### src/rtl/mem_io_responder_pkg.sv
// Shared definitions for the memory/I-O responder: FSM state encoding and
// the register offsets of the memory-mapped I/O block.
package mem_io_responder_pkg;

  typedef enum logic [1:0] {
    IDLE     = 2'd0,
    RAM_WAIT = 2'd1,
    RESP     = 2'd2
  } state_t;

  // Register offsets relative to IO_BASE
  localparam int IO_LED     = 0;
  localparam int IO_SW      = 1;
  localparam int IO_TIMER   = 2;
  localparam int IO_SCRATCH = 3;

endpackage

### src/rtl/mem_io_responder_io_regs.sv
// Memory-mapped I/O registers: LED, synchronised switches, free-running timer
// and a scratch register, with a combinational read mux and unmapped-offset
// error decode. Writes take effect on the clock edge where wr_en is high.
module mem_io_responder_io_regs
  import mem_io_responder_pkg::*;
#(
  parameter int ADDR_W = 16,
  parameter int DATA_W = 16,
  parameter int LED_W  = 10,
  parameter int SW_W   = 10
) (
  input  logic              clk,
  input  logic              reset,
  input  logic              wr_en,
  input  logic [ADDR_W-1:0] off,
  input  logic [DATA_W-1:0] wdata,
  input  logic [SW_W-1:0]   sw,
  output logic [DATA_W-1:0] rd_data,
  output logic              err,
  output logic [LED_W-1:0]  led
);

  logic [SW_W-1:0]   sw_meta;
  logic [SW_W-1:0]   sw_sync;
  logic [DATA_W-1:0] led_reg;
  logic [DATA_W-1:0] timer;
  logic [DATA_W-1:0] scratch;

  logic sel_led, sel_sw, sel_timer, sel_scratch;

  assign sel_led     = (off == ADDR_W'(IO_LED));
  assign sel_sw      = (off == ADDR_W'(IO_SW));
  assign sel_timer   = (off == ADDR_W'(IO_TIMER));
  assign sel_scratch = (off == ADDR_W'(IO_SCRATCH));

  assign led = led_reg[LED_W-1:0];

  // Register file update; a timer write takes priority over its increment
  always_ff @(posedge clk or negedge reset) begin
    if (!reset) begin
      sw_meta <= '0;
      sw_sync <= '0;
      led_reg <= '0;
      timer   <= '0;
      scratch <= '0;
    end else begin
      sw_meta <= sw;
      sw_sync <= sw_meta;
      if (wr_en && sel_led) begin
        led_reg <= wdata;
      end
      if (wr_en && sel_timer) begin
        timer <= wdata;
      end else begin
        timer <= timer + DATA_W'(1);
      end
      if (wr_en && sel_scratch) begin
        scratch <= wdata;
      end
    end
  end

  // Read mux; offsets outside the map read as zero and flag an error
  always_comb begin
    rd_data = '0;
    err     = 1'b0;
    if (sel_led) begin
      rd_data = led_reg;
    end else if (sel_sw) begin
      rd_data = DATA_W'(sw_sync);
    end else if (sel_timer) begin
      rd_data = timer;
    end else if (sel_scratch) begin
      rd_data = scratch;
    end else begin
      err = 1'b1;
    end
  end

endmodule

### src/rtl/mem_io_responder.sv
// Target side of the CPU memory port. One request at a time is serviced from
// external block RAM (fixed read latency) or from on-chip I/O registers; the
// ack pulse (and bus_err, for unmapped I/O) is generated on the way out of RESP.
module mem_io_responder
  import mem_io_responder_pkg::*;
#(
  parameter int                ADDR_W  = 16,
  parameter int                DATA_W  = 16,
  parameter logic [ADDR_W-1:0] IO_BASE = 16'hFF00,
  parameter int                RAM_LAT = 1,
  parameter int                LED_W   = 10,
  parameter int                SW_W    = 10
) (
  input  logic              clk,
  input  logic              reset,
  input  logic              req,
  input  logic              we,
  input  logic [ADDR_W-1:0] addr,
  input  logic [DATA_W-1:0] wdata,
  output logic [DATA_W-1:0] rdata,
  output logic              ack,
  output logic              bus_err,
  output logic [ADDR_W-1:0] ram_addr,
  output logic              ram_we,
  output logic [DATA_W-1:0] ram_wdata,
  input  logic [DATA_W-1:0] ram_rdata,
  input  logic [SW_W-1:0]   sw,
  output logic [LED_W-1:0]  led
);

  // Last RAM_WAIT count before moving on; RAM data is then valid during RESP
  localparam logic [1:0] LAT_LAST = 2'(RAM_LAT - 1);

  state_t            state;
  state_t            state_next;
  logic              accept;
  logic              io_wr;
  logic              is_io;
  logic [ADDR_W-1:0] io_off;
  logic [DATA_W-1:0] io_rdata;
  logic              io_err;
  logic [1:0]        lat_cnt;
  logic              rd_pend;
  logic              err_pend;

  assign is_io  = (addr >= IO_BASE);
  assign io_off = addr - IO_BASE;

  // State register
  always_ff @(posedge clk or negedge reset) begin
    if (!reset) begin
      state <= IDLE;
    end else begin
      state <= state_next;
    end
  end

  // Next-state logic
  always_comb begin
    state_next = state;
    unique case (state)
      IDLE:     if (accept) state_next = is_io ? RESP : RAM_WAIT;
      RAM_WAIT: if (lat_cnt == LAT_LAST) state_next = RESP;
      RESP:     state_next = IDLE;
      default:  state_next = IDLE;
    endcase
  end

  // Acceptance strobes; a request still held high during the ack cycle is not re-accepted
  always_comb begin
    accept = (state == IDLE) && req && !ack;
    io_wr  = accept && is_io && we;
  end

  mem_io_responder_io_regs #(
    .ADDR_W (ADDR_W),
    .DATA_W (DATA_W),
    .LED_W  (LED_W),
    .SW_W   (SW_W)
  ) u_io_regs (
    .clk     (clk),
    .reset   (reset),
    .wr_en   (io_wr),
    .off     (io_off),
    .wdata   (wdata),
    .sw      (sw),
    .rd_data (io_rdata),
    .err     (io_err),
    .led     (led)
  );

  // Request latching, RAM sequencing, read-data capture and response pulses
  always_ff @(posedge clk or negedge reset) begin
    if (!reset) begin
      rdata     <= '0;
      ack       <= 1'b0;
      bus_err   <= 1'b0;
      ram_we    <= 1'b0;
      ram_addr  <= '0;
      ram_wdata <= '0;
      lat_cnt   <= '0;
      rd_pend   <= 1'b0;
      err_pend  <= 1'b0;
    end else begin
      ack     <= 1'b0;
      bus_err <= 1'b0;
      ram_we  <= 1'b0;
      case (state)
        IDLE: begin
          if (accept) begin
            lat_cnt <= '0;
            if (is_io) begin
              rd_pend  <= 1'b0;
              err_pend <= io_err;
              if (!we) rdata <= io_rdata;
            end else begin
              rd_pend   <= !we;
              err_pend  <= 1'b0;
              ram_addr  <= addr;
              ram_wdata <= wdata;
              ram_we    <= we;
            end
          end
        end
        RAM_WAIT: lat_cnt <= lat_cnt + 2'd1;
        RESP: begin
          ack     <= 1'b1;
          bus_err <= err_pend;
          if (rd_pend) rdata <= ram_rdata;
        end
        default: ;
      endcase
    end
  end

endmodule

### config.mk
export PLATFORM = ihp-sg13g2
export DESIGN_NAME = mem_io_responder
export DESIGN_NICKNAME = d
export VERILOG_FILES = /design/src/rtl/mem_io_responder_pkg.sv /design/src/rtl/mem_io_responder_io_regs.sv /design/src/rtl/mem_io_responder.sv
export SDC_FILE = /design/constraint.sdc
export NUM_CORES = 1
export LEC_CHECK = 0
export BUFFER_PORTS_ARGS = -buffer_cell sg13g2_buf_2
export CORE_ASPECT_RATIO = 0.8
export CORE_MARGIN = 20
export CORE_UTILIZATION = 56
export CTS_BUF_LIST = sg13g2_buf_4 sg13g2_buf_8
export DETAILED_ROUTE_END_ITERATION = 10
export GPL_ROUTABILITY_DRIVEN = 0
export PLACE_DENSITY_LB_ADDON = 0.1
export SKIP_CTS_REPAIR_TIMING = 1
export SYNTH_ARGS = -nofsm -noshare
export SYNTH_HDL_FRONTEND = slang
export SYNTH_SLANG_ARGS = --single-unit
### constraint.sdc
create_clock -name clk -period 1.8 [get_ports clk]
set_input_delay 0.36 -clock clk [delete_from_list [all_inputs] [get_ports clk]]
set_output_delay 0.36 -clock clk [all_outputs]
set_load 0.02 [all_outputs]
### ihp-sg13g2_excerpts/config.mk
# Some lines of ihp-sg13g2/config.mk
# The design's config.mk overrides what is set with ?=.
export DONT_USE_CELLS += \
sg13g2_lgcp_1 \
sg13g2_sighold \
sg13g2_slgcp_1 \
sg13g2_dfrbp_2
export IO_PLACER_V ?= Metal2
export IO_PLACER_H ?= Metal3
export CORE_MARGIN ?= 17.5
export PLACE_DENSITY ?= 0.65
export MIN_ROUTING_LAYER    ?= Metal2
export MAX_ROUTING_LAYER    ?= Metal5
### ihp-sg13g2_excerpts/tech.lef
# Some lines of ihp-sg13g2/lef/sg13g2_tech.lef
LAYER Metal1
  TYPE ROUTING ;
  DIRECTION HORIZONTAL ;
  PITCH 0.42 ;
  WIDTH 0.16 ;
END Metal1
LAYER Metal2
  TYPE ROUTING ;
  DIRECTION VERTICAL ;
  PITCH 0.48 ;
  WIDTH 0.20 ;
END Metal2
LAYER Metal3
  TYPE ROUTING ;
  DIRECTION HORIZONTAL ;
  PITCH 0.42 ;
  WIDTH 0.20 ;
END Metal3
LAYER Metal4
  TYPE ROUTING ;
  DIRECTION VERTICAL ;
  PITCH 0.48 ;
  WIDTH 0.20 ;
END Metal4
LAYER Metal5
  TYPE ROUTING ;
  DIRECTION HORIZONTAL ;
  PITCH 0.42 ;
  WIDTH 0.20 ;
END Metal5
# Some lines of ihp-sg13g2/lef/sg13g2_stdcell.lef
SITE CoreSite
  CLASS CORE ;
  SIZE 0.48 BY 3.78 ;
END CoreSite
### ihp-sg13g2_excerpts/setRC.tcl
# Some lines of ihp-sg13g2/setRC.tcl
# kohm/um and pF/um, for estimates until the routed wires are extracted.
set_layer_rc -layer Metal2 -resistance 2.53519E-03 -capacitance 1.69121E-04
set_layer_rc -layer Metal3 -resistance 1.54329E-03 -capacitance 1.82832E-04
set_layer_rc -layer Metal4 -resistance 6.31424E-04 -capacitance 1.66454E-04
set_layer_rc -layer Metal5 -resistance 6.84051E-04 -capacitance 8.57431E-05
set_wire_rc -signal -resistance 2.07259E-03 -capacitance 1.73072E-04
set_wire_rc -clock -resistance 2.48603E-03 -capacitance 1.44812E-04
### ihp-sg13g2_excerpts/cells.lib
/* Excerpt of the cell library that the flow read, with its values unchanged. It holds, for a
   selection of cell families, the type with the most total area after synthesis of run 1. It also
   covers part of the worst setup path after synthesis of run 1. Some of that path's arcs have their
   delay table, with only the index points near the path's slews and loads. Where several tables fit
   an arc's edges, the slowest sets its delay; tables that set no delay on this path are left out.
   Further tables are examples, with their first few index points only. Other cells, attributes and
   tables are omitted. */
/* ihp-sg13g2/lib/sg13g2_stdcell_typ_1p20V_25C.lib */
library (sg13g2_stdcell_typ_1p20V_25C) {
  delay_model : table_lookup;
  capacitive_load_unit (1,pf);
  leakage_power_unit : "1pW";
  time_unit : "1ns";
  voltage_unit : "1V";
  nom_temperature : 25;
  nom_voltage : 1.2;
  operating_conditions (sg13g2_stdcell_typ_1p20V_25C) {
    process : 1;
    temperature : 25;
    voltage : 1.2;
  }
  power_lut_template (POWER_7x7ds1) {
    variable_1 : input_transition_time;
    variable_2 : total_output_net_capacitance;
  }
  lu_table_template (TIMING_DELAY_7x7ds1) {
    variable_1 : input_net_transition;
    variable_2 : total_output_net_capacitance;
  }
  power_lut_template (passive_POWER_7x1ds1) {
    variable_1 : input_transition_time;
  }
  cell (sg13g2_a22oi_1) {
    area : 10.8486;
    cell_leakage_power : 138.865;
    pin (Y) {
      direction : "output";
      function : "!((A1*A2)+(B1*B2))";
    }
    pin (A1) {
      direction : "input";
      capacitance : 0.00310361;
      rise_capacitance : 0.00308057;
      fall_capacitance : 0.00312665;
    }
    pin (A2) {
      direction : "input";
      capacitance : 0.00309569;
      rise_capacitance : 0.00314706;
      fall_capacitance : 0.00304433;
    }
    pin (B1) {
      direction : "input";
      capacitance : 0.00303787;
      rise_capacitance : 0.00317505;
      fall_capacitance : 0.0029007;
    }
    pin (B2) {
      direction : "input";
      capacitance : 0.00301539;
      rise_capacitance : 0.00307879;
      fall_capacitance : 0.002952;
    }
  }
  cell (sg13g2_buf_8) {
    area : 23.5872;
    pin (X) {
      direction : "output";
      function : "A";
      timing () {
        related_pin : "A";
        timing_sense : positive_unate;
        timing_type : combinational;
        cell_rise (TIMING_DELAY_7x7ds1) {
          index_1 ("0.0966, 0.174");
          index_2 ("0.001, 0.1872");
          values ( \
            "0.0936785, 0.167695", \
            "0.118276, 0.194256" \
          );
        }
      }
    }
    pin (A) {
      direction : "input";
      capacitance : 0.00856578;
      rise_capacitance : 0.00870885;
      fall_capacitance : 0.00842272;
    }
  }
  cell (sg13g2_dfrbpq_1) {
    area : 48.9888;
    cell_leakage_power : 510.516;
    pin (Q) {
      direction : "output";
      function : "IQ";
    }
    pin (CLK) {
      direction : "input";
      capacitance : 0.00276968;
      rise_capacitance : 0.00296935;
      fall_capacitance : 0.00253673;
      internal_power () {
        rise_power (passive_POWER_7x1ds1) {
          index_1 ("0.0186, 0.0966");
          values ( \
            "0.0110468, 0.0106605" \
          );
        }
      }
    }
    pin (D) {
      direction : "input";
      capacitance : 0.00141962;
      rise_capacitance : 0.00140953;
      fall_capacitance : 0.00142972;
    }
    pin (RESET_B) {
      direction : "input";
      capacitance : 0.00508666;
      rise_capacitance : 0.00509659;
      fall_capacitance : 0.00507838;
    }
    ff (IQ,IQN) {
      clear : "RESET_B'";
      clocked_on : "CLK";
      next_state : "D";
    }
  }
  cell (sg13g2_mux2_1) {
    area : 18.144;
    cell_leakage_power : 246.339;
    pin (X) {
      direction : "output";
      function : "(!S*A0)+(S*A1)";
      timing () {
        related_pin : "S";
        timing_sense : negative_unate;
        timing_type : combinational;
        when : "(A0 * !A1)";
        cell_fall (TIMING_DELAY_7x7ds1) {
          index_1 ("0.0186, 0.0966");
          index_2 ("0.001, 0.0234, 0.039");
          values ( \
            "0.138607, 0.204684, 0.240811", \
            "0.171992, 0.237997, 0.274246" \
          );
        }
      }
      internal_power () {
        related_pin : "S";
        rise_power (POWER_7x7ds1) {
          index_1 ("0.0186, 0.0966, 0.174");
          index_2 ("0.001, 0.0234");
          values ( \
            "0.00907677, 0.00945737", \
            "0.00898543, 0.00934673", \
            "0.00895423, 0.00924473" \
          );
        }
      }
    }
    pin (A0) {
      direction : "input";
      capacitance : 0.00278055;
      rise_capacitance : 0.00282301;
      fall_capacitance : 0.00273808;
    }
    pin (A1) {
      direction : "input";
      capacitance : 0.00288461;
      rise_capacitance : 0.0029269;
      fall_capacitance : 0.00284232;
    }
    pin (S) {
      direction : "input";
      capacitance : 0.00505031;
      rise_capacitance : 0.00509659;
      fall_capacitance : 0.00500403;
    }
  }
  cell (sg13g2_nand2_1) {
    area : 7.2576;
    cell_leakage_power : 81.2456;
    pin (Y) {
      direction : "output";
      function : "!(A*B)";
    }
    pin (A) {
      direction : "input";
      capacitance : 0.00288593;
      rise_capacitance : 0.00292764;
      fall_capacitance : 0.00284422;
    }
    pin (B) {
      direction : "input";
      capacitance : 0.00297812;
      rise_capacitance : 0.00309603;
      fall_capacitance : 0.0028602;
    }
  }
  cell (sg13g2_nand3_1) {
    area : 9.072;
    pin (Y) {
      direction : "output";
      function : "!(A*B*C)";
      timing () {
        related_pin : "B";
        timing_sense : negative_unate;
        timing_type : combinational;
        cell_fall (TIMING_DELAY_7x7ds1) {
          index_1 ("0.0186, 0.0966, 0.174");
          index_2 ("0.001, 0.0234");
          values ( \
            "0.0533148, 0.188643", \
            "0.0793009, 0.223065", \
            "0.0964369, 0.254611" \
          );
        }
      }
    }
    pin (A) {
      direction : "input";
      capacitance : 0.00287977;
      rise_capacitance : 0.00291574;
      fall_capacitance : 0.0028438;
    }
    pin (B) {
      direction : "input";
      capacitance : 0.00300949;
      rise_capacitance : 0.00311491;
      fall_capacitance : 0.00290407;
    }
    pin (C) {
      direction : "input";
      capacitance : 0.00297917;
      rise_capacitance : 0.00310025;
      fall_capacitance : 0.00285809;
    }
  }
  cell (sg13g2_nand4_1) {
    area : 10.8864;
    pin (Y) {
      direction : "output";
      function : "!(A*B*C*D)";
      timing () {
        related_pin : "D";
        timing_sense : negative_unate;
        timing_type : combinational;
        cell_fall (TIMING_DELAY_7x7ds1) {
          index_1 ("0.0186, 0.0966, 0.174");
          index_2 ("0.001, 0.0234");
          values ( \
            "0.0829563, 0.26089", \
            "0.108794, 0.289985", \
            "0.1265, 0.313436" \
          );
        }
      }
    }
    pin (A) {
      direction : "input";
      capacitance : 0.00287103;
      rise_capacitance : 0.00290247;
      fall_capacitance : 0.00283958;
    }
    pin (B) {
      direction : "input";
      capacitance : 0.00301034;
      rise_capacitance : 0.00310698;
      fall_capacitance : 0.00291369;
    }
    pin (C) {
      direction : "input";
      capacitance : 0.00302907;
      rise_capacitance : 0.00313842;
      fall_capacitance : 0.00291972;
    }
    pin (D) {
      direction : "input";
      capacitance : 0.00299934;
      rise_capacitance : 0.00312127;
      fall_capacitance : 0.00287742;
    }
  }
  cell (sg13g2_nor3_2) {
    area : 16.3296;
    pin (Y) {
      direction : "output";
      function : "!(A+B+C)";
      timing () {
        related_pin : "C";
        timing_sense : negative_unate;
        timing_type : combinational;
        cell_rise (TIMING_DELAY_7x7ds1) {
          index_1 ("0.0966, 0.174, 0.3294");
          index_2 ("0.001, 0.0468, 0.078");
          values ( \
            "0.0695274, 0.282839, 0.420789", \
            "0.0837911, 0.313448, 0.451341", \
            "0.103388, 0.372808, 0.514885" \
          );
        }
      }
    }
    pin (A) {
      direction : "input";
      capacitance : 0.00575969;
      rise_capacitance : 0.00569391;
      fall_capacitance : 0.00582547;
    }
    pin (B) {
      direction : "input";
      capacitance : 0.0057518;
      rise_capacitance : 0.00575015;
      fall_capacitance : 0.00575344;
    }
    pin (C) {
      direction : "input";
      capacitance : 0.00557185;
      rise_capacitance : 0.00574315;
      fall_capacitance : 0.00540054;
    }
  }
  cell (sg13g2_nor4_2) {
    area : 21.7728;
    pin (Y) {
      direction : "output";
      function : "!(A+B+C+D)";
      timing () {
        related_pin : "C";
        timing_sense : negative_unate;
        timing_type : combinational;
        cell_rise (TIMING_DELAY_7x7ds1) {
          index_1 ("0.0966, 0.174, 0.3294");
          index_2 ("0.001, 0.0468");
          values ( \
            "0.115165, 0.392629", \
            "0.13108, 0.416917", \
            "0.153907, 0.466131" \
          );
        }
      }
    }
    pin (A) {
      direction : "input";
      capacitance : 0.00575888;
      rise_capacitance : 0.00569235;
      fall_capacitance : 0.0058254;
    }
    pin (B) {
      direction : "input";
      capacitance : 0.00571716;
      rise_capacitance : 0.00569981;
      fall_capacitance : 0.0057345;
    }
    pin (C) {
      direction : "input";
      capacitance : 0.00567206;
      rise_capacitance : 0.00570015;
      fall_capacitance : 0.00564397;
    }
    pin (D) {
      direction : "input";
      capacitance : 0.00553397;
      rise_capacitance : 0.00571868;
      fall_capacitance : 0.00534926;
    }
  }
}
The excerpt's cells in the synthesized netlist of run 1
{"cell": "dfrbpq_1", "n": 125, "total_area_um2": 6123.6}
{"cell": "mux2_1", "n": 91, "total_area_um2": 1651.1}
{"cell": "nand2_1", "n": 31, "total_area_um2": 225.0}
{"cell": "a22oi_1", "n": 20, "total_area_um2": 217.0}
{"cell": "buf_8", "n": 4, "total_area_um2": 94.3}
{"cell": "nand4_1", "n": 7, "total_area_um2": 76.2}
{"cell": "nand3_1", "n": 7, "total_area_um2": 63.5}
{"cell": "nor3_2", "n": 2, "total_area_um2": 32.7}
{"cell": "nor4_2", "n": 1, "total_area_um2": 21.8}
{"cell": "other types (21)", "n": 105, "total_area_um2": 1342.7}
{"cell": "total", "n": 393, "total_area_um2": 9847.8}

Cell delays on the worst setup path before layout of run 1
No wires, ideal clock.
{"block": "synth_launch", "kind": "input to register", "input_arrival_ns": 0.3600}
{"cell": "nand4_1", "arc": "D -> Y", "edges": "rise -> fall", "input_transition_ns": 0.0000, "load_cap_pF": 0.0087, "cell_delay_ns": 0.1378}
{"cell": "nor4_2", "arc": "C -> Y", "edges": "fall -> rise", "input_transition_ns": 0.1305, "load_cap_pF": 0.0088, "cell_delay_ns": 0.1698}
{"cell": "nand3_1", "arc": "B -> Y", "edges": "rise -> fall", "input_transition_ns": 0.1453, "load_cap_pF": 0.0163, "cell_delay_ns": 0.1946}
{"cell": "nor3_2", "arc": "C -> Y", "edges": "fall -> rise", "input_transition_ns": 0.1646, "load_cap_pF": 0.0087, "cell_delay_ns": 0.1204}
{"cell": "buf_8", "arc": "A -> X", "edges": "rise -> rise", "input_transition_ns": 0.1110, "load_cap_pF": 0.0479, "cell_delay_ns": 0.1170}
{"cell": "buf_16", "arc": "A -> X", "edges": "rise -> rise", "input_transition_ns": 0.0408, "load_cap_pF": 0.0510, "cell_delay_ns": 0.0766}
{"cell": "mux2_1", "arc": "S -> X", "edges": "rise -> fall", "input_transition_ns": 0.0275, "load_cap_pF": 0.0014, "cell_delay_ns": 0.1437}
{"block": "synth_path_end", "arrival_ns": 1.3199, "t_required_ns": 1.6780, "path_slack_ns": 0.3581}

==> key figures, run 1 <==
Critical path
  • WS Path Type: register to register
  • Buf/Inv on CP: 2
  • Worst R2R End: u_io_regs.led_reg[7]$_DFFE_PN0P_
  • Worst r2r src: state[0]$_DFFE_PN0P_
  • CP delay by family, top: simple AND/OR/NAND/NOR gates
  • Arrival @ worst endpoint: 1.67 ns
  • CP Max Fanout: 7
  • Worst path cell trace: or2_1 > nor4_2 > nand3_1 > buf_1 > nor3_2 > buf_4 > mux2_1
  • CP startpoint kind: register
  • CP max-delay cell: dfrbpq_1
  • Critical Path Max Stage Delay: 0.22 ns
  • R2R Setup Slk: 0.30 ns
  • R2R cell count: 7
  • Crit end category: register
  • Required @ worst endpoint: 1.97 ns

Global route
  • Tot GR Track Use: 8.254%
  • Largest net degree at the start of global routing: 17
  • Initial antenna violation count: 0
  • First-pass GRT wire length: 28060 um
  • Number of global-route vias before repair: 3965
  • Overflow after GRT: 0

Floorplan
  • Tapcell Cnt: 0
  • DIE HEIGHT: 158.6 um
  • Core area: 16770 um2
  • Die W: 188.3 um
  • Die area: 29860 um2
  • Num rows: 30
  • Initial Utilization: 58.74%
  • IO Pins: 123

Power and ir drop
  • Logic pwr share: 17.1%
  • PD cells: 763.0 nW/um2
  • Clock share of power: 31.4%
  • Switching pwr: 0.001932 W
  • Leak: 396.7 nW
  • Int Pwr: 0.007329 W
  • Worst VDD drop: 14.25 mV
  • Total Power: 0.009262 W
  • Sequential share of power: 51.5%
  • Switch share: 20.86%

Status
  • Status: finished, violations left
  • Violated checks: fanout limit

STA
  • Headroom to the max-slew limit: 86.60%
  • RSZ-0062 raised after global routing: no
  • Final WS setup: 0.2998 ns
  • Final Hold Violating Endpoints: 0
  • # setup viols final: 0
  • Skew final: 0.005650 ns
  • Slew Limit Fails: 0
  • Fin Hold WS: 0.1496 ns
  • Tmin final: 1.500 ns
  • Highest clock rate: 666.6 MHz
  • Post-route setup TNS: 0 ns
  • Final cycle utilization of the critical path: 83.35%
  • Slew at the pin with the worst max-slew slack: 0.3360 ns
  • Number of max-fanout violations in the final report: 1

Route
  • Routed WL per cell: 30.99 um
  • Final wirelength: 18130 um
  • Vias/cell: 6.036
  • WL Metal4: 131 um
  • Post-DRT Antenna Nets: 0
  • First-pass iteration count of the detailed router: 4
  • Metal2 Routed Length: 9601 um
  • Drt initial violations: 140
  • DRC: 0
  • Routed via count: 3531
  • DR WL Metal3: 8400 um

Hold path
  • Hold Startpoint: sw[6]
  • WHS Path Cells: 1
  • Worst hold endpoint: u_io_regs.sw_meta[6]$_DFF_PN0_
  • Type of the most critical hold path: input port to register

Synth
  • Yosys top cell by area: dfrbpq_1
  • Post-Syn Instances: 393
  • Seq cells post-synth: 125
  • Prevailing post-synth register cell: dfrbpq_1
  • Total of warnings raised by yosys: 1
  • Post-synthesis sequential area ratio: 62.18%
  • Top post-synthesis cells by area: dfrbpq_1, mux2_1, mux4_1
  • Yosys cell types: 30
  • Syn_nets: 455
  • Share of the synthesized area in the top cell type: 62.18%
  • Mapped cell area: 9849 um2
  • Syn Area/Cell: 25.06 um2

Layout
  • N_diodes: 0
  • Commonest cells after routing, fill and taps aside: buf_2, dfrbpq_1, mux2_1
  • Area growth syn-to-layout: 23.25%
  • Commonest non-fill, non-tap cell in the layout: buf_2
  • Share of cells above drive strength 1: 31.62%
  • Nets: 646

Placed design
  • Place WS: 0.06408 ns
  • Input/output buffers: 122
  • Final HPWL DP: 13490 um

CTS
  • Worst-Skew Late Latency: 0.30 ns
  • CTS root buf: buf_8
  • Clock Sinks: 125
  • TritonCTS clock tree: done
  • Htree depth: 5
  • Clock Tree Buf Depth: 3
  • Reg clk slew, reported paths: 0.02 ns
  • Total CTS buffers: 49

Run
  • Max-Cap Viols: 0
==> power groups by stage <==
stage | registers (W) | logic [W] | clock network (W)
6_report | 0.00477 | 0.00159 | 0.00290
3_3_place_gp | 0.00478 | 0.00160 | 0
4_1_cts | 0.00478 | 0.00162 | 0.00292
5_1_grt | 0.00482 | 0.00173 | 0.00306
2_1_floorplan | 0.00506 | 0.000673 | 0
3_5_place_dp | 0.00480 | 0.00161 | 0
==> metal layers <==
| layer | global-route usage, % | vias to the layer above | share of wire, % |
|---|---|---|---|
| Metal5 | 0 | - | 0 |
| Metal4 | 0 | 0 | 0.72 |
| Metal3 | 13.85 | 32 | 46 |
| Metal2 | 19.78 | 1623 | 53 |
| Metal1 | - | 1876 | - |
==> through the flow <==
stage	cells	utilization [%]	cell area, um2
2_1_floorplan	393	-	9849
3_3_place_gp	533	65.41	10970
3_5_place_dp	533	65.41	10970
4_1_cts	585	72.40	12140
5_1_grt	585	72.40	12140
6_report	585	72.40	12140
==> layout make-up <==
class	count	area (um2)
Clock buffer	49	1156
Clock inverter	3	16.33
Fill cell	667	4627
Inverter	11	59.88
Multi-Input combinational cell	224	3255
Sequential cell	125	6124
Timing Repair Buffer	173	1528
==> Yosys cell counts, types with 2 or more instances <==
library cell / number
xnor2_1: 11
nor4_1: 2
mux4_1: 10
nand4_1: 7
nand2_1: 31
nor2b_1: 3
nor2_1: 8
xor2_1: 4
nor3_2: 2
and2_1: 3
a22oi_1: 20
buf_1: 17
dfrbpq_1: 125
buf_8: 4
o21ai_1: 11
inv_1: 11
nand2b_1: 5
buf_4: 2
mux2_1: 91
and3_1: 2
buf_16: 2
nand3_1: 7
buf_2: 8
==> how the worst max path moves through the flow <==
stage | startpoint | to | cells after the start
floorplan | addr[13] | u_io_regs.timer[11]$_DFF_PN0_ | 7
global placement | addr[13] | u_io_regs.timer[4]$_DFF_PN0_ | 8
detailed placement | addr[13] | u_io_regs.scratch[7]$_DFFE_PN0P_ | 8
CTS | state[0]$_DFFE_PN0P_ | u_io_regs.led_reg[7]$_DFFE_PN0P_ | 7
global route | state[0]$_DFFE_PN0P_ | u_io_regs.led_reg[7]$_DFFE_PN0P_ | 7
finish | state[0]$_DFFE_PN0P_ | u_io_regs.led_reg[7]$_DFFE_PN0P_ | 7
==> kinds of logic (layout without fill, tap and decap cells) <==
family / after synthesis / count (layout) / share of synthesized area, %
xor gates and xnor gates: 15 / 15 / 2.211
buffers and inverters: 44 / 236 / 4.772
muxes: 101 / 101 / 20.64
AOI/OAI and AO/OA: 33 / 33 / 3.438
DFF: 125 / 125 / 62.18
and+or+nand+nor: 75 / 75 / 6.762
Power figures use the tool's default switching activity.
==> run 2: changes to the inputs <==
--- a/config.mk
+++ b/config.mk
@@ -8,7 +8,7 @@
 export BUFFER_PORTS_ARGS = -buffer_cell sg13g2_buf_2
 export CORE_ASPECT_RATIO = 0.8
 export CORE_MARGIN = 20
-export CORE_UTILIZATION = 56
+export CORE_UTILIZATION = 50
 export CTS_BUF_LIST = sg13g2_buf_4 sg13g2_buf_8
 export DETAILED_ROUTE_END_ITERATION = 10
 export GPL_ROUTABILITY_DRIVEN = 0
==> constraint.sdc (replaced) <==
create_clock -name clk -period 1.3 [get_ports clk]
set_input_delay 0.26 -clock clk [delete_from_list [all_inputs] [get_ports clk]]
set_output_delay 0.26 -clock clk [all_outputs]
set_load 0.02 [all_outputs]
==> key figures, run 2 (synthesized netlist as in run 1, its figures left out) <==
Global route
  • Largest net degree at the start of global routing: 17 (unchanged)
  • Tot GR Track Use: 7.933% (was 8.254%)
  • First-pass GRT wire length: 28800 um (was 28060 um)
  • Initial antenna violation count: 0 (unchanged)
  • Number of global-route vias before repair: 4090 (was 3965)
  • Overflow after GRT: 0 (unchanged)

Layout
  • Nets: 684 (was 646)
  • Multi-input logic area: 3270 um2 (was 3255 um2)
  • Area taken by flip-flops and latches: 6124 um2 (unchanged)
  • N_diodes: 0 (unchanged)
  • Final Non-Filler Cells: 623 (was 585)
  • Commonest non-fill, non-tap cell in the layout: buf_2 (unchanged)
  • Commonest cells after routing, fill and taps aside: buf_2, dfrbpq_1, mux2_1 (unchanged)
  • Share of cells above drive strength 1: 33.07% (was 31.62%)
  • Area growth syn-to-layout: 27.98% (was 23.25%)
  • Filler Cells Inserted: 869 (was 667)

CTS
  • TritonCTS clock tree: done (unchanged)
  • Reg clk slew, reported paths: 0.02 ns (about the same)
  • Clock Tree Buf Depth: 3 (unchanged)
  • CTS root buf: buf_8 (unchanged)
  • Clock Sinks: 125 (unchanged)
  • Worst-Skew Late Latency: 0.30 ns (about the same)
  • Htree depth: 5 (unchanged)
  • Total CTS buffers: 49 (unchanged)

Status
  • Violated checks: fanout limit, setup timing (was fanout limit)
  • Status: finished, violations left (unchanged)

STA
  • Slew at the pin with the worst max-slew slack: 0.2338 ns (was 0.3360 ns)
  • Highest clock rate: 737.4 MHz (was 666.6 MHz)
  • Skew final: 0.005516 ns (was 0.005650 ns)
  • Slew Limit Fails: 0 (unchanged)
  • Final cycle utilization of the critical path: 104.3% (was 83.35%)
  • # setup viols final: 22 (was 0)
  • Final WS setup: -0.05616 ns (was 0.2998 ns)
  • Final Hold Violating Endpoints: 0 (unchanged)
  • RSZ-0062 raised after global routing: yes (was no)
  • Number of max-fanout violations in the final report: 1 (unchanged)
  • Tmin final: 1.356 ns (was 1.500 ns)
  • Headroom to the max-slew limit: 90.67% (was 86.60%)

Critical path
  • Crit end category: register (unchanged)
  • CP Max Fanout: 6 (was 7)
  • CP startpoint kind: register (unchanged)
  • R2R Setup Slk: -0.06 ns (was 0.30 ns)
  • Required @ worst endpoint: 1.48 ns (was 1.97 ns)
  • WS Path Type: register to register (unchanged)
  • Arrival @ worst endpoint: 1.53 ns (was 1.67 ns)
  • R2R cell count: 7 (unchanged)

Placed design
  • Place WS: -0.2275 ns (was 0.06408 ns)
  • Number of instances in the placed design: 566 (was 533)
  • Final HPWL DP: 14530 um (was 13490 um)
  • Input/output buffers: 122 (unchanged)

Route
  • Drt initial violations: 139 (was 140)
  • Post-DRT Antenna Nets: 0 (unchanged)
  • Max Used Layer: Metal4 (unchanged)
  • WL Metal4: 153 um (was 131 um)
  • Final wirelength: 19100 um (was 18130 um)
  • DRC: 0 (unchanged)
  • Vias/cell: 5.973 (was 6.036)
  • Routed WL per cell: 30.66 um (was 30.99 um)
  • Routed via count: 3721 (was 3531)
  • Metal2 Routed Length: 10540 um (was 9601 um)
  • DR WL Metal3: 8403 um (was 8400 um)
  • First-pass iteration count of the detailed router: 4 (unchanged)

Floorplan
  • Tapcell Cnt: 0 (unchanged)
  • IO Pins: 123 (unchanged)
  • Initial Utilization: 52.03% (was 58.74%)
  • Die area: 32590 um2 (was 29860 um2)
  • Num rows: 32 (was 30)
  • Die W: 196.9 um (was 188.3 um)
  • DIE HEIGHT: 165.5 um (was 158.6 um)
  • Core area: 18930 um2 (was 16770 um2)

Run
  • Max-Cap Viols: 0 (unchanged)

Power and ir drop
  • Worst VDD drop: 8.471 mV (was 14.25 mV)
  • Leak: 498.4 nW (was 396.7 nW)
  • PD cells: 1032 nW/um2 (was 763.0 nW/um2)

Hold path
  • WHS Path Cells: 1 (unchanged)
  • Type of the most critical hold path: input port to register (unchanged)
## run 2: power breakdown
part           internal (W)  switching, W
Sequential          0.00633      0.000261
Clock               0.00276       0.00127
Combinational       0.00120       0.00119
Total                0.0103       0.00272
## run 2: through the flow
step	TNS, ns	area [um2]	hold WS [ns]	util, %	total power, W
2_1_floorplan	-0.6595	9858	0.1836	-	0.007935
3_3_place_gp	-8.889	11350	0.1841	59.96	0.008973
3_5_place_dp	-9.875	11350	0.1848	59.96	0.009019
4_1_cts	-0.3102	12520	0.03363	66.15	0.01307
5_1_grt	-4.513	12600	0.01985	66.59	0.01348
6_report	-0.5573	12600	0.05035	66.59	0.01301
## run 2: path summary, 6_finish.rpt
path | start | endpoint
setup / recovery | ack$_DFF_PN0_ | u_io_regs.led_reg[12]$_DFFE_PN0P_
hold / removal | sw[2] | u_io_regs.sw_meta[2]$_DFF_PN0_
setup reg to reg | ack$_DFF_PN0_ | u_io_regs.led_reg[12]$_DFFE_PN0P_
hold reg to reg | u_io_regs.sw_meta[3]$_DFF_PN0_ | u_io_regs.sw_sync[3]$_DFF_PN0_
max in group asynchronous | reset | rdata[8]$_DFFE_PN0P_
min in group asynchronous | reset | u_io_regs.timer[10]$_DFF_PN0_
## run 2: metal layers
metal	vias to the layer above	track usage (%)
Metal3	42	12.44
Metal2	1724	20.34
Metal1	1955	-
Metal4	0	0
Metal5	-	0
## run 2: layout make-up
class,instances,area share (%)
Clock inverter,3,0.1296
Multi-Input combinational cell,224,25.94
Sequential cell,125,48.58
Clock buffer,49,9.169
Timing Repair Buffer,211,15.70
Inverter,11,0.4750
## run 2: worst max-delay path: stages, from the launching register on
cell and delay [ns]:
dfrbpq_1 0.17, nand2b_2 0.12, nor4_2 0.20, nand3_1 0.13, buf_4 0.11, nor3_2 0.16, buf_4 0.17, mux2_1 0.17
